File: src/rtl/bcd2bin_seq.sv
// bcd2bin_seq: sequential packed-BCD to binary converter.
// Accepts one word of DIGITS packed BCD digits and folds one digit per cycle
// into an accumulator (acc*10 + digit), MSD first. The result is held in DONE
// until the consumer accepts it. Out-of-range nibbles (A-F) are still
// accumulated with their raw value; out_err flags the result as garbage.
module bcd2bin_seq #(
    parameter int DIGITS = 4,
    parameter int OUT_W  = 14
) (
    input  logic                  clk,
    input  logic                  rst_n,
    input  logic                  in_valid,
    output logic                  in_ready,
    input  logic [4*DIGITS-1:0]   in_bcd,
    output logic                  out_valid,
    input  logic                  out_ready,
    output logic [OUT_W-1:0]      out_bin,
    output logic                  out_err
);

    // 10^n as a constant function, used only for the elaboration-time width check.
    function automatic longint unsigned pow10(input int n);
        longint unsigned r;
        r = 1;
        for (int i = 0; i < n; i++) begin
            r = r * 10;
        end
        return r;
    endfunction

    localparam bit WIDTH_OK = (OUT_W >= 64) || ((64'd1 << OUT_W) >= pow10(DIGITS));

    // Reject parameter sets that cannot hold every legal result.
    if (DIGITS < 1 || DIGITS > 9) begin : g_bad_digits
        $error("bcd2bin_seq: DIGITS must be in 1..9");
    end
    if (!WIDTH_OK) begin : g_bad_width
        $error("bcd2bin_seq: OUT_W too narrow for 10^DIGITS");
    end

    localparam int CNT_W = $clog2(DIGITS + 1);
    localparam logic [CNT_W-1:0] LAST_CNT = CNT_W'(DIGITS - 1);

    localparam logic [1:0] IDLE = 2'd0;
    localparam logic [1:0] CONV = 2'd1;
    localparam logic [1:0] DONE = 2'd2;

    logic [1:0]          state_q, state_d;
    logic [4*DIGITS-1:0] shreg_q, shreg_d;
    logic [OUT_W-1:0]    acc_q, acc_d;
    logic [CNT_W-1:0]    cnt_q, cnt_d;
    logic                err_q, err_d;
    logic [OUT_W-1:0]    out_bin_q, out_bin_d;
    logic                out_err_q, out_err_d;

    logic [3:0]          digit;
    logic [OUT_W-1:0]    acc_step;
    logic                err_step;

    // Current digit and the accumulator/error values after folding it in.
    always_comb begin
        digit    = shreg_q[4*DIGITS-1 -: 4];
        acc_step = (acc_q << 3) + (acc_q << 1) + OUT_W'(digit);
        err_step = err_q | (digit > 4'd9);
    end

    // Next-state logic for the IDLE -> CONV -> DONE handshake sequence.
    always_comb begin
        // NOTE: every output of this block gets a default first, so no path leaves a signal unassigned and no latch is inferred.
        state_d   = state_q;
        shreg_d   = shreg_q;
        acc_d     = acc_q;
        cnt_d     = cnt_q;
        err_d     = err_q;
        out_bin_d = out_bin_q;
        out_err_d = out_err_q;
        case (state_q)
            IDLE: begin
                if (in_valid) begin
                    shreg_d = in_bcd;
                    acc_d   = '0;
                    cnt_d   = '0;
                    err_d   = 1'b0;
                    state_d = CONV;
                end
            end
            CONV: begin
                acc_d   = acc_step;
                shreg_d = shreg_q << 4;
                err_d   = err_step;
                cnt_d   = cnt_q + CNT_W'(1);
                if (cnt_q == LAST_CNT) begin
                    out_bin_d = acc_step;
                    out_err_d = err_step;
                    state_d   = DONE;
                end
            end
            DONE: begin
                if (out_ready) begin
                    state_d = IDLE;
                end
            end
            default: state_d = IDLE;
        endcase
    end

    // State registers; reset aborts any conversion in flight.
    always_ff @(posedge clk or negedge rst_n) begin
        if (!rst_n) begin
            // NOTE: sequential state uses non-blocking assignments so all registers update together from pre-edge values.
            state_q   <= IDLE;
            shreg_q   <= '0;
            acc_q     <= '0;
            cnt_q     <= '0;
            err_q     <= 1'b0;
            out_bin_q <= '0;
            out_err_q <= 1'b0;
        end else begin
            state_q   <= state_d;
            shreg_q   <= shreg_d;
            acc_q     <= acc_d;
            cnt_q     <= cnt_d;
            err_q     <= err_d;
            out_bin_q <= out_bin_d;
            out_err_q <= out_err_d;
        end
    end

    assign in_ready  = (state_q == IDLE);
    assign out_valid = (state_q == DONE);
    assign out_bin   = out_bin_q;
    assign out_err   = out_err_q;

endmodule

File: config.mk
export PLATFORM = asap7
export DESIGN_NAME = bcd2bin_seq
export DESIGN_NICKNAME = d
export VERILOG_FILES = /design/src/rtl/bcd2bin_seq.sv
export SDC_FILE = /design/constraint.sdc
export NUM_CORES = 1
export LEC_CHECK = 0
export BUFFER_PORTS_ARGS = -buffer_cell BUFx2_ASAP7_75t_R
export CORE_AREA = 1.5 1.5 11.3 11.5
export CORNER = TC
export DETAILED_ROUTE_END_ITERATION = 8
export DIE_AREA = 0 0 12.8 13
export PLACE_DENSITY = 0.74
export RECOVER_POWER = 25
export SLEW_MARGIN = 10
export SYNTH_ARGS = -nofsm -noshare
export SYNTH_HDL_FRONTEND = slang
export SYNTH_SLANG_ARGS = --single-unit
File: constraint.sdc
# times in ps, capacitances in fF
create_clock -name clk -period 470 [get_ports clk]
set_clock_uncertainty 15 [all_clocks]
set_input_delay 94 -clock clk [delete_from_list [all_inputs] [get_ports clk]]
set_output_delay 94 -clock clk [all_outputs]
set_load 2 [all_outputs]
==> results of run 1 <==
==> cells by family after synthesis <==
| family | Yosys count |
|---|---|
| xor+xnor | 27 |
| buf+inv | 60 |
| flops | 50 |
| compound gates | 113 |
| other cells | 1 |
| fa+ha+maj | 5 |
| simple gates | 105 |
==> sequential cells by signal, summed over array words and instances (netlist names) <==
signal,flops
acc_q,13
cnt_q,3
err_q,1
out_bin,14
out_err,1
shreg_q,16
state_q,2
==> metal layers <==
layer	up-vias	track usage [%]	share of wire (%)
M6	0	0	0
M3	154	13.6	50
M7	-	0	0
M4	29	2.67	9.1
M5	0	1.47	2.0
M1	1332	-	-
M2	1940	15.3	39
==> power breakdown <==
part           internal, mW  leakage, nW  total (mW)  switching (mW)
Sequential            0.218         8.72       0.290          0.0720
Clock                0.0161        0.801      0.0636          0.0475
Combinational         0.357         27.1       0.712           0.354
==> worst max-delay path, stage by stage (launching register included) <==
cell and delay, ps:
DFFASRHQNx1 90, FAx1 83, AND2x2 33, FAx1 30, NOR2x1 22, OA21x2 27, AO22x1 35, OA21x2 25
OA221x2 33, XNOR2x2 29, OA21x2 20
==> repair_timing <==
item                                    in CTS  in global routing
setup buffers                                0                  2
hold endpoints to repair                     0                  0
endpoints found under the setup margin       0                  2
==> synthesized netlist by cell type, drive strengths merged, types with 7 or more instances <==
library cell  count
OAI22            12
AND3             13
AOI21            21
DFFASRHQN        50
XOR2             10
NOR2             15
OA21             20
AO32              9
OR3               7
AO21             24
XNOR2            17
INV              38
NAND2            33
OA211            15
BUF              22
OR2               8
AND2             22
==> stage by stage <==
stage                     setup WS, ps  TNS [ps]  area [um^2]  power (mW)  hold WS (ps)
after global placement            26.5         0         56.1       0.995          41.5
after global routing             -1.16     -1.16         57.0        1.11          24.0
after detailed placement          19.6         0         56.1        1.00          42.0
after CTS                         7.19         0         56.8        1.06          28.8
after floorplan                   3.19         0         52.1       0.911          39.4
final                             10.2         0         57.0        1.06          29.7
==> layout make-up <==
cell class	instances	area, um^2	area share, %
Tap cell	72	2.10	3.68
Inverter	38	1.66	2.91
Timing Repair Buffer	49	3.76	6.60
Sequential cell	50	19.0	33.2
Tie cell	50	2.19	3.84
Clock inverter	3	0.350	0.614
Multi-Input combinational cell	250	27.6	48.5
Clock buffer	5	0.365	0.639
==> final timing paths <==
| path | to | cells after the start | start | slack (ps) |
|---|---|---|---|---|
| setup / recovery | out_bin[13]$_DFFE_PN0P_ | 10 | acc_q[0]$_DFFE_PN0P_ | 10 |
| max in group asynchronous | acc_q[10]$_DFFE_PN0P_ | 1 | rst_n | 340 |
| hold reg to reg | shreg_q[7]$_DFFE_PN0P_ | 1 | shreg_q[7]$_DFFE_PN0P_ | 39 |
| setup reg to reg | out_bin[13]$_DFFE_PN0P_ | 10 | acc_q[0]$_DFFE_PN0P_ | 10 |
| min in group asynchronous | shreg_q[1]$_DFFE_PN0P_ | 1 | rst_n | 50 |
| hold / removal | shreg_q[3]$_DFFE_PN0P_ | 2 | in_bcd[3] | 30 |
==> flow_metrics.env, run 1 <==
export IMPL_synth_cells=361
export IMPL_syn2layout_area_growth_pct=14.2
export IMPL_gr_total_overflow=0
export IMPL_final_cell_mix="50 x DFFASRHQNx1, 50 x TIEHIx1, 41 x BUFx2"
export IMPL_m2_length_um=350
export IMPL_synthFlopType="DFFASRHQNx1"
export IMPL_cts_tree="done"
export IMPL_hpwl_um=671
export IMPL_die_h_um=13
export IMPL_worst_pin_slew_ps=226
export IMPL_max_cap_violations=0
export IMPL_clock_path_buffers=2
export IMPL_critPathMaxFanout=4
export IMPL_yosysWarnings=1
export IMPL_cp_start_kind="flip-flop"
export IMPL_grt_max_degree=51
export IMPL_cp_end_kind="flip-flop"
export IMPL_crit_required_ps=500
export IMPL_synth_seq_area_share_pct=37.9
export IMPL_grt_pass1_vias=3153
export IMPL_cts_inserted_buffers=5
export IMPL_hold_class="input port to flip-flop"
export IMPL_port_buffers=36
export IMPL_start_util_pct=52.6
export IMPL_n_fill_cell=511
export IMPL_synthTopCellsByArea="DFFASRHQNx1 38%, NAND2x1 5.8%, AOI21x1 4.9%"
export IMPL_outcome="finished clean"
export IMPL_cts_root_buf="BUFx2"
export IMPL_synth_top_area_share_pct=37.9
export IMPL_synth_simple_gate_area_share_pct=18.8
export IMPL_finalSetupViolCount=0
export IMPL_via_count=3455
export IMPL_leakagePower_nw=36.6
export IMPL_drc=0
export IMPL_fin_crit_sh_pct=97.8
export IMPL_die_w_um=12.8
export IMPL_io_pins=37
export IMPL_globalRouteTotalUtil_pct=6.79
export IMPL_dieArea_um2=166
export IMPL_yosys_area_top_type="DFFASRHQNx1"
export IMPL_synth_xor_area_share_pct=8.73
export IMPL_firstDrtPassIters=4
export IMPL_wl_per_cell_um=1.75
export IMPL_synth_fa_ha_area_share_pct=1.75
export IMPL_drv_slew=0
export IMPL_synth_compound_area_share_pct=26.1
export IMPL_fin_crit_ps=460
export IMPL_final_hold_viol_count=0
export IMPL_first_iter_violations=112
export IMPL_grt_pass1_wl_um=1490
export IMPL_ctsHoldBuffers=0
export IMPL_clk_pin_slew_ps=55
export IMPL_n_antenna_cell=0
export IMPL_power_density_mw_per_mm2=18700
export IMPL_drive_above_1_share_pct=34.4
export IMPL_maxSlewHeadroom_pct=29.4
export IMPL_dr_wl_m3_um=455
export IMPL_synth_cell_types=34
export IMPL_dp_cells=507
export IMPL_max_freq_ghz=2.17
export IMPL_clk_latency_ps=62
export IMPL_core_area_um2=95.0
export IMPL_syn_area_um2=50.0
export IMPL_cts_htree_levels=2
export IMPL_avgSynthCellArea_um2=0.138
export IMPL_nNetsFinal=467
export IMPL_final_core_util_pct=60.0
export IMPL_routed_wl_m4_um=82
export IMPL_synth_comb_area_leader="compound AO/OA/AOI/OAI gates"
export IMPL_drt_total_wl_um=906
export IMPL_ant_nets=0
export IMPL_viasPerCell=6.68
export IMPL_fin_cells=517
export IMPL_critical_path_class="flip-flop to flip-flop"
export IMPL_finalWeightedCongestion=0.547
export IMPL_clock_sinks=50
export IMPL_irDropWorstVdd_uv=5030
export IMPL_crit_arrival_ps=489
export IMPL_synthArstFlopShare_pct=100
export IMPL_std_cell_rows=36
export IMPL_postCtsResizedCells=0
export IMPL_synth_seq_cells=50
(Power assumes the default switching activity.)
==> run 2, diff against run 1 <==
==> constraint.sdc (replaced) <==
# times in ps, capacitances in fF
create_clock -name clk -period 400 [get_ports clk]
set_clock_uncertainty 15 [all_clocks]
set_input_delay 80 -clock clk [delete_from_list [all_inputs] [get_ports clk]]
set_output_delay 80 -clock clk [all_outputs]
set_load 2 [all_outputs]
==> run 2 against run 1 <==
  * The run now ends with setup timing unresolved
  * Sequential cell count unchanged
  * First-iteration DRC count down 34%
  * Power up 24%
  * Die area unchanged
  * Final cell count up 4.1%
  * Critical endpoint unchanged
  * Highest routed layer unchanged
==> flow_metrics.env, run 2 (synthesized netlist as in run 1, its figures left out) <==
export IMPL_cts_root_buf="BUFx2"
export IMPL_first_iter_violations=74
export IMPL_final_cell_mix="50 x DFFASRHQNx1, 50 x TIEHIx1, 41 x BUFx2"
export IMPL_fin_crit_ps=426
export IMPL_drc=0
export IMPL_grt_pass1_wl_um=1560
export IMPL_m2_length_um=356
export IMPL_r2r_worst_path_cells=10
export IMPL_nNetsFinal=488
export IMPL_fin_setup_tns_ps=-116
export IMPL_largest_register_ffs=16
export IMPL_fin_crit_sh_pct=106
export IMPL_rrSetupSlack_ps=-26
export IMPL_finalSetupViolCount=9
export IMPL_leakagePower_nw=39.5
export IMPL_io_pins=37
export IMPL_gr_total_overflow=0
export IMPL_clock_sinks=50
export IMPL_syn2layout_area_growth_pct=18.1
export IMPL_final_core_util_pct=62.1
export IMPL_via_count=3623
export IMPL_r2r_start="shreg_q[15]$_DFFE_PN0P_"
export IMPL_violations="setup timing"
export IMPL_cp_end_kind="flip-flop"
export IMPL_maxSlewHeadroom_pct=28.1
export IMPL_outcome="finished, violations left"
export IMPL_finalWeightedCongestion=0.537
export IMPL_firstDrtPassIters=4
export IMPL_worstHoldStart="in_bcd[1]"
export IMPL_ctsHoldBuffers=0
export IMPL_n_antenna_cell=0
export IMPL_fin_ws_ps=-25.6
export IMPL_max_flop_register="shreg_q"
export IMPL_viasPerCell=6.73
export IMPL_ant_nets=0
export IMPL_port_buffers=36
export IMPL_irDropWorstVdd_uv=6400
export IMPL_drt_total_wl_um=957
export IMPL_hpwl_um=715
export IMPL_core_area_um2=95.0
export IMPL_grt_max_degree=51
export IMPL_critPathMaxFanout=3
export IMPL_cp_start_kind="flip-flop"
export IMPL_wl_per_cell_um=1.78
export IMPL_clock_path_buffers=2
export IMPL_std_cell_rows=36
export IMPL_crit_arrival_ps=457
export IMPL_dr_wl_m3_um=478
export IMPL_crit_required_ps=431
export IMPL_start_util_pct=52.6
export IMPL_worst_pin_slew_ps=230
export IMPL_n_fill_cell=533
export IMPL_drive_above_1_share_pct=38.0
export IMPL_max_cap_violations=0
export IMPL_routed_wl_m4_um=101
export IMPL_grt_pass1_vias=3355
export IMPL_power_density_mw_per_mm2=22300
export IMPL_dieArea_um2=166
export IMPL_clk_pin_slew_ps=53
export IMPL_max_freq_ghz=2.35
export IMPL_endpoint="out_bin[13]$_DFFE_PN0P_"
export IMPL_final_hold_viol_count=0
export IMPL_drv_slew=0
export IMPL_cts_htree_levels=2
export IMPL_rsz0062_at_grt="true"
export IMPL_clk_latency_ps=61
export IMPL_die_w_um=12.8
export IMPL_die_h_um=13
export IMPL_critical_path_class="flip-flop to flip-flop"
export IMPL_cts_tree="done"
export IMPL_globalRouteTotalUtil_pct=7.09
export IMPL_startpoint="shreg_q[15]$_DFFE_PN0P_"
export IMPL_rr_endpoint="out_bin[13]$_DFFE_PN0P_"
export IMPL_hold_class="input port to flip-flop"
export IMPL_cts_inserted_buffers=5
-- run 2: cell count changes in the layout (fill, tap and decap cells not counted), sizes merged --
| cell | before | now |
|---|---|---|
| BUF | 54 | 76 |
| INV | 41 | 40 |
-- run 2: stage by stage --
| stage | instance area (um^2) | cells | hold WS, ps | setup WS (ps) | total power, mW |
|---|---|---|---|---|---|
| final | 59.0 | 538 | 17.4 | -25.6 | 1.32 |
| after global routing | 59.0 | 538 | 13.8 | -39.3 | 1.37 |
| after CTS | 58.7 | 535 | 18.2 | -26.1 | 1.31 |
| after detailed placement | 57.6 | 524 | 42.5 | -25.1 | 1.22 |
| after global placement | 57.6 | 524 | 41.0 | -19.1 | 1.21 |
| after floorplan | 52.1 | 410 | 39.4 | -60.0 | 1.07 |
-- run 2: cell type report --
type,count,area (um^2),share of cell area [%]
multi-input combinational,250,27.7,47.0
sequential,50,19.0,32.1
timing repair buffer,70,5.60,9.49
tie,50,2.19,3.71
tap,72,2.10,3.56
inverter,38,1.66,2.82
clock buffer,6,0.569,0.964
clock inverter,2,0.190,0.321
-- run 2: what timing repair did --
action / CTS / global route
setup endpoints to repair: 12 / 13
gates cloned: 0 / 0
setup buffers: 3 / 3
pin swaps: 2 / 5
gates resized for setup: 0 / 1
-- run 2: layer usage --
metal / up-vias / track usage, % / share of wire (%)
M2: 2009 / 16.0 / 37
M4: 28 / 2.31 / 11
M5: 0 / 1.64 / 2.0
M6: 0 / 0 / 0
M1: 1375 / - / -
M7: - / 0 / 0
M3: 211 / 14.5 / 50
-- run 2: worst max-delay path, stage by stage, from the launching register on --
cell and delay [ps]:
DFFASRHQNx1 78, FAx1 80, AND2x2 32, FAx1 30, NOR2x1 21, OA21x2 27, AO22x2 27, OA21x2 20
OA221x2 33, XNOR2x2 29, OA21x2 20
-- run 2: where the power goes --
group	switching [mW]	leakage (nW)	internal (mW)	total [mW]
logic	0.452	29.9	0.466	0.918
clock network	0.0518	0.878	0.0263	0.0781
registers	0.0666	8.72	0.256	0.322
-- run 2: how the worst min path moves through the flow --
stage                                  end  cells after the start
global placement         err_q$_DFFE_PN0P_                      1
detailed placement  shreg_q[7]$_DFFE_PN0P_                      1
CTS                 shreg_q[0]$_DFFE_PN0P_                      2
finish              shreg_q[1]$_DFFE_PN0P_                      2
global route        shreg_q[1]$_DFFE_PN0P_                      2
floorplan                err_q$_DFFE_PN0P_                      1
==> run 3, diff against run 2 <==
--- a/config.mk
+++ b/config.mk
@@ -16,3 +16,4 @@
 export SYNTH_ARGS = -nofsm -noshare
 export SYNTH_HDL_FRONTEND = slang
 export SYNTH_SLANG_ARGS = --single-unit
+export TNS_END_PERCENT = 20
==> run 3 against run 2 <==
  * The run still ends with setup timing unresolved
  * Maximum frequency down 1.1%
  * Sequential cell count did not move
  * Global-route usage shrank 0.072 points
  * Worst setup slack worse by 4.8 ps
  * Combinational power is 1% lower
  * Utilization down 0.58 points
  * Die area did not move
  * Sequential power shrank 1%
  * Critical path type unchanged
==> flow_metrics.env, run 3 (synthesized netlist as in run 1, its figures left out) <==
export IMPL_clk_pin_slew_ps=56
export IMPL_critical_path_top_delay_family="compound AO/OA/AOI/OAI gates"
export IMPL_dr_wl_m3_um=476
export IMPL_intPower_mw=0.728
export IMPL_cp_end_kind="flip-flop"
export IMPL_max_stage_delay_ps=80
export IMPL_die_w_um=12.8
export IMPL_m2_length_um=359
export IMPL_whs_endpoint="shreg_q[2]$_DFFE_PN0P_"
export IMPL_finalSetupViolCount=12
export IMPL_max_cap_violations=0
export IMPL_viasPerCell=6.81
export IMPL_ctsHoldBuffers=0
export IMPL_final_hold_viol_count=0
export IMPL_path_cells="FAx1 > AND2x2 > FAx1 > NOR2x1 > OA21x2 > AO22x2 > OA21x2 > OA221x2 > XNOR2x2 > OA21x2"
export IMPL_port_buffers=36
export IMPL_syn2layout_area_growth_pct=17.0
export IMPL_clock_sinks=50
export IMPL_critPathMaxFanout=3
export IMPL_min_path_cells=2
export IMPL_firstDrtPassIters=3
export IMPL_seqPwrFrac_pct=24.5
export IMPL_power_density_mw_per_mm2=22200
export IMPL_clk_latency_ps=63
export IMPL_worstHoldStart="in_bcd[2]"
export IMPL_routed_wl_m4_um=89
export IMPL_nNetsFinal=483
export IMPL_hold_class="input port to flip-flop"
export IMPL_drive_above_1_share_pct=36.9
export IMPL_final_cell_mix="50 x DFFASRHQNx1, 50 x TIEHIx1, 41 x BUFx2"
export IMPL_crit_required_ps=431
export IMPL_critical_path_class="flip-flop to flip-flop"
export IMPL_total_power_mw=1.30
export IMPL_p_sw_share_pct=43.9
export IMPL_cp_start_kind="flip-flop"
export IMPL_violations="setup timing"
export IMPL_leakagePower_nw=38.7
export IMPL_worst_pin_slew_ps=226
export IMPL_fin_crit_ps=430
export IMPL_cp_common_cell="OA21x2"
export IMPL_cts_tree="done"
export IMPL_grt_pass1_wl_um=1550
export IMPL_io_pins=37
export IMPL_cts_inserted_buffers=5
export IMPL_grt_pass1_vias=3299
export IMPL_p_switching_mw=0.571
export IMPL_fin_crit_sh_pct=108
export IMPL_hpwl_um=709
export IMPL_rr_endpoint="out_bin[13]$_DFFE_PN0P_"
export IMPL_drt_total_wl_um=947
export IMPL_globalRouteTotalUtil_pct=7.02
export IMPL_largest_register_ffs=16
export IMPL_via_count=3632
export IMPL_r2r_start="shreg_q[15]$_DFFE_PN0P_"
export IMPL_drv_slew=0
export IMPL_n_antenna_cell=0
export IMPL_grt_max_degree=51
export IMPL_postCtsResizedCells=0
export IMPL_first_iter_violations=71
export IMPL_r2r_worst_path_cells=10
export IMPL_core_area_um2=95.0
export IMPL_fin_ws_ps=-30.4
export IMPL_outcome="finished, violations left"
export IMPL_crit_arrival_ps=461
export IMPL_ant_nets=0
export IMPL_std_cell_rows=36
export IMPL_max_flop_register="shreg_q"
export IMPL_dieArea_um2=166
export IMPL_start_util_pct=52.6
export IMPL_irDropWorstVdd_uv=5250
export IMPL_cts_root_buf="BUFx2"
export IMPL_max_freq_ghz=2.32
export IMPL_rrSetupSlack_ps=-30
export IMPL_power_frac_clock_pct=5.8
export IMPL_final_core_util_pct=61.5
export IMPL_gr_total_overflow=0
export IMPL_clock_path_buffers=2
export IMPL_maxSlewHeadroom_pct=29.4
export IMPL_cp_slowest_cell="FAx1"
export IMPL_rsz0062_at_grt="true"
export IMPL_cts_htree_levels=2
export IMPL_drc=0
export IMPL_finalWeightedCongestion=0.539
export IMPL_p_comb_share_pct=69.7
export IMPL_wl_per_cell_um=1.78
export IMPL_cp_num_buf_inv=0
export IMPL_die_h_um=13
[run 3: cell types whose count changed in the layout (fill, tap and decap cells not counted), sizes merged]
| cell | before | now |
|---|---|---|
| BUF | 76 | 70 |
| INV | 40 | 41 |
[run 3: worst reg2reg max path: stages (launching register included)]
cell         delay, ps
DFFASRHQNx1         80
FAx1                81
AND2x2              32
FAx1                29
NOR2x1              22
OA21x2              27
AO22x2              27
OA21x2              20
OA221x2             33
XNOR2x2             29
OA21x2              20
[run 3: final cells by class]
| type | count | area, um^2 |
|---|---|---|
| clock buffer | 5 | 0.365 |
| clock inverter | 3 | 0.350 |
| fill | 502 | 36.6 |
| inverter | 38 | 1.66 |
| multi-input combinational | 250 | 27.7 |
| sequential | 50 | 19.0 |
| tap | 72 | 2.10 |
| tie | 50 | 2.19 |
| timing repair buffer | 65 | 5.16 |
[run 3: timing repair]
item,CTS,global route
endpoints found under the setup margin,13,15
pin swaps,4,0
setup buffers,2,0
[run 3: metal layers]
metal	GRT usage, %	share of wire (%)	vias up
M7	0	0	-
M6	0	0	0
M5	1.57	2.3	0
M4	2.45	9.4	30
M3	14.4	50	189
M2	15.6	38	2049
M1	-	-	1364
[run 3: worst max-delay path by stage]
stage,startpoint,endpoint,slack [ps],cells after the start
5_1_grt,shreg_q[15]$_DFFE_PN0P_,out_bin[13]$_DFFE_PN0P_,-43,10
2_1_floorplan,acc_q[0]$_DFFE_PN0P_,out_bin[13]$_DFFE_PN0P_,-61,10
3_5_place_dp,acc_q[2]$_DFFE_PN0P_,out_bin[13]$_DFFE_PN0P_,-21,10
4_1_cts,shreg_q[15]$_DFFE_PN0P_,out_bin[13]$_DFFE_PN0P_,-28,10
6_report,shreg_q[15]$_DFFE_PN0P_,out_bin[13]$_DFFE_PN0P_,-30,10
3_3_place_gp,acc_q[2]$_DFFE_PN0P_,out_bin[13]$_DFFE_PN0P_,-19,10
[run 3: power groups by stage]
stage / registers [mW] / logic [mW] / clock network, mW
after floorplan: 0.314 / 0.759 / 0
after detailed placement: 0.325 / 0.895 / 0
after global placement: 0.323 / 0.887 / 0
final: 0.318 / 0.905 / 0.0755
after global routing: 0.324 / 0.949 / 0.0801
after CTS: 0.319 / 0.907 / 0.0754
[run 3: per-stage QoR]
| step | TNS [ps] | hold slack, ps | area, um^2 | setup WS, ps | std cells |
|---|---|---|---|---|---|
| after floorplan | -296 | 39.4 | 52.1 | -60.7 | 410 |
| final | -190 | 14.4 | 58.4 | -30.4 | 533 |
| after detailed placement | -119 | 41.6 | 57.5 | -20.8 | 523 |
| after global placement | -98.4 | 41.1 | 57.5 | -18.7 | 523 |
| after CTS | -163 | 14.9 | 58.4 | -27.8 | 533 |
| after global routing | -376 | 9.38 | 58.4 | -42.9 | 533 |
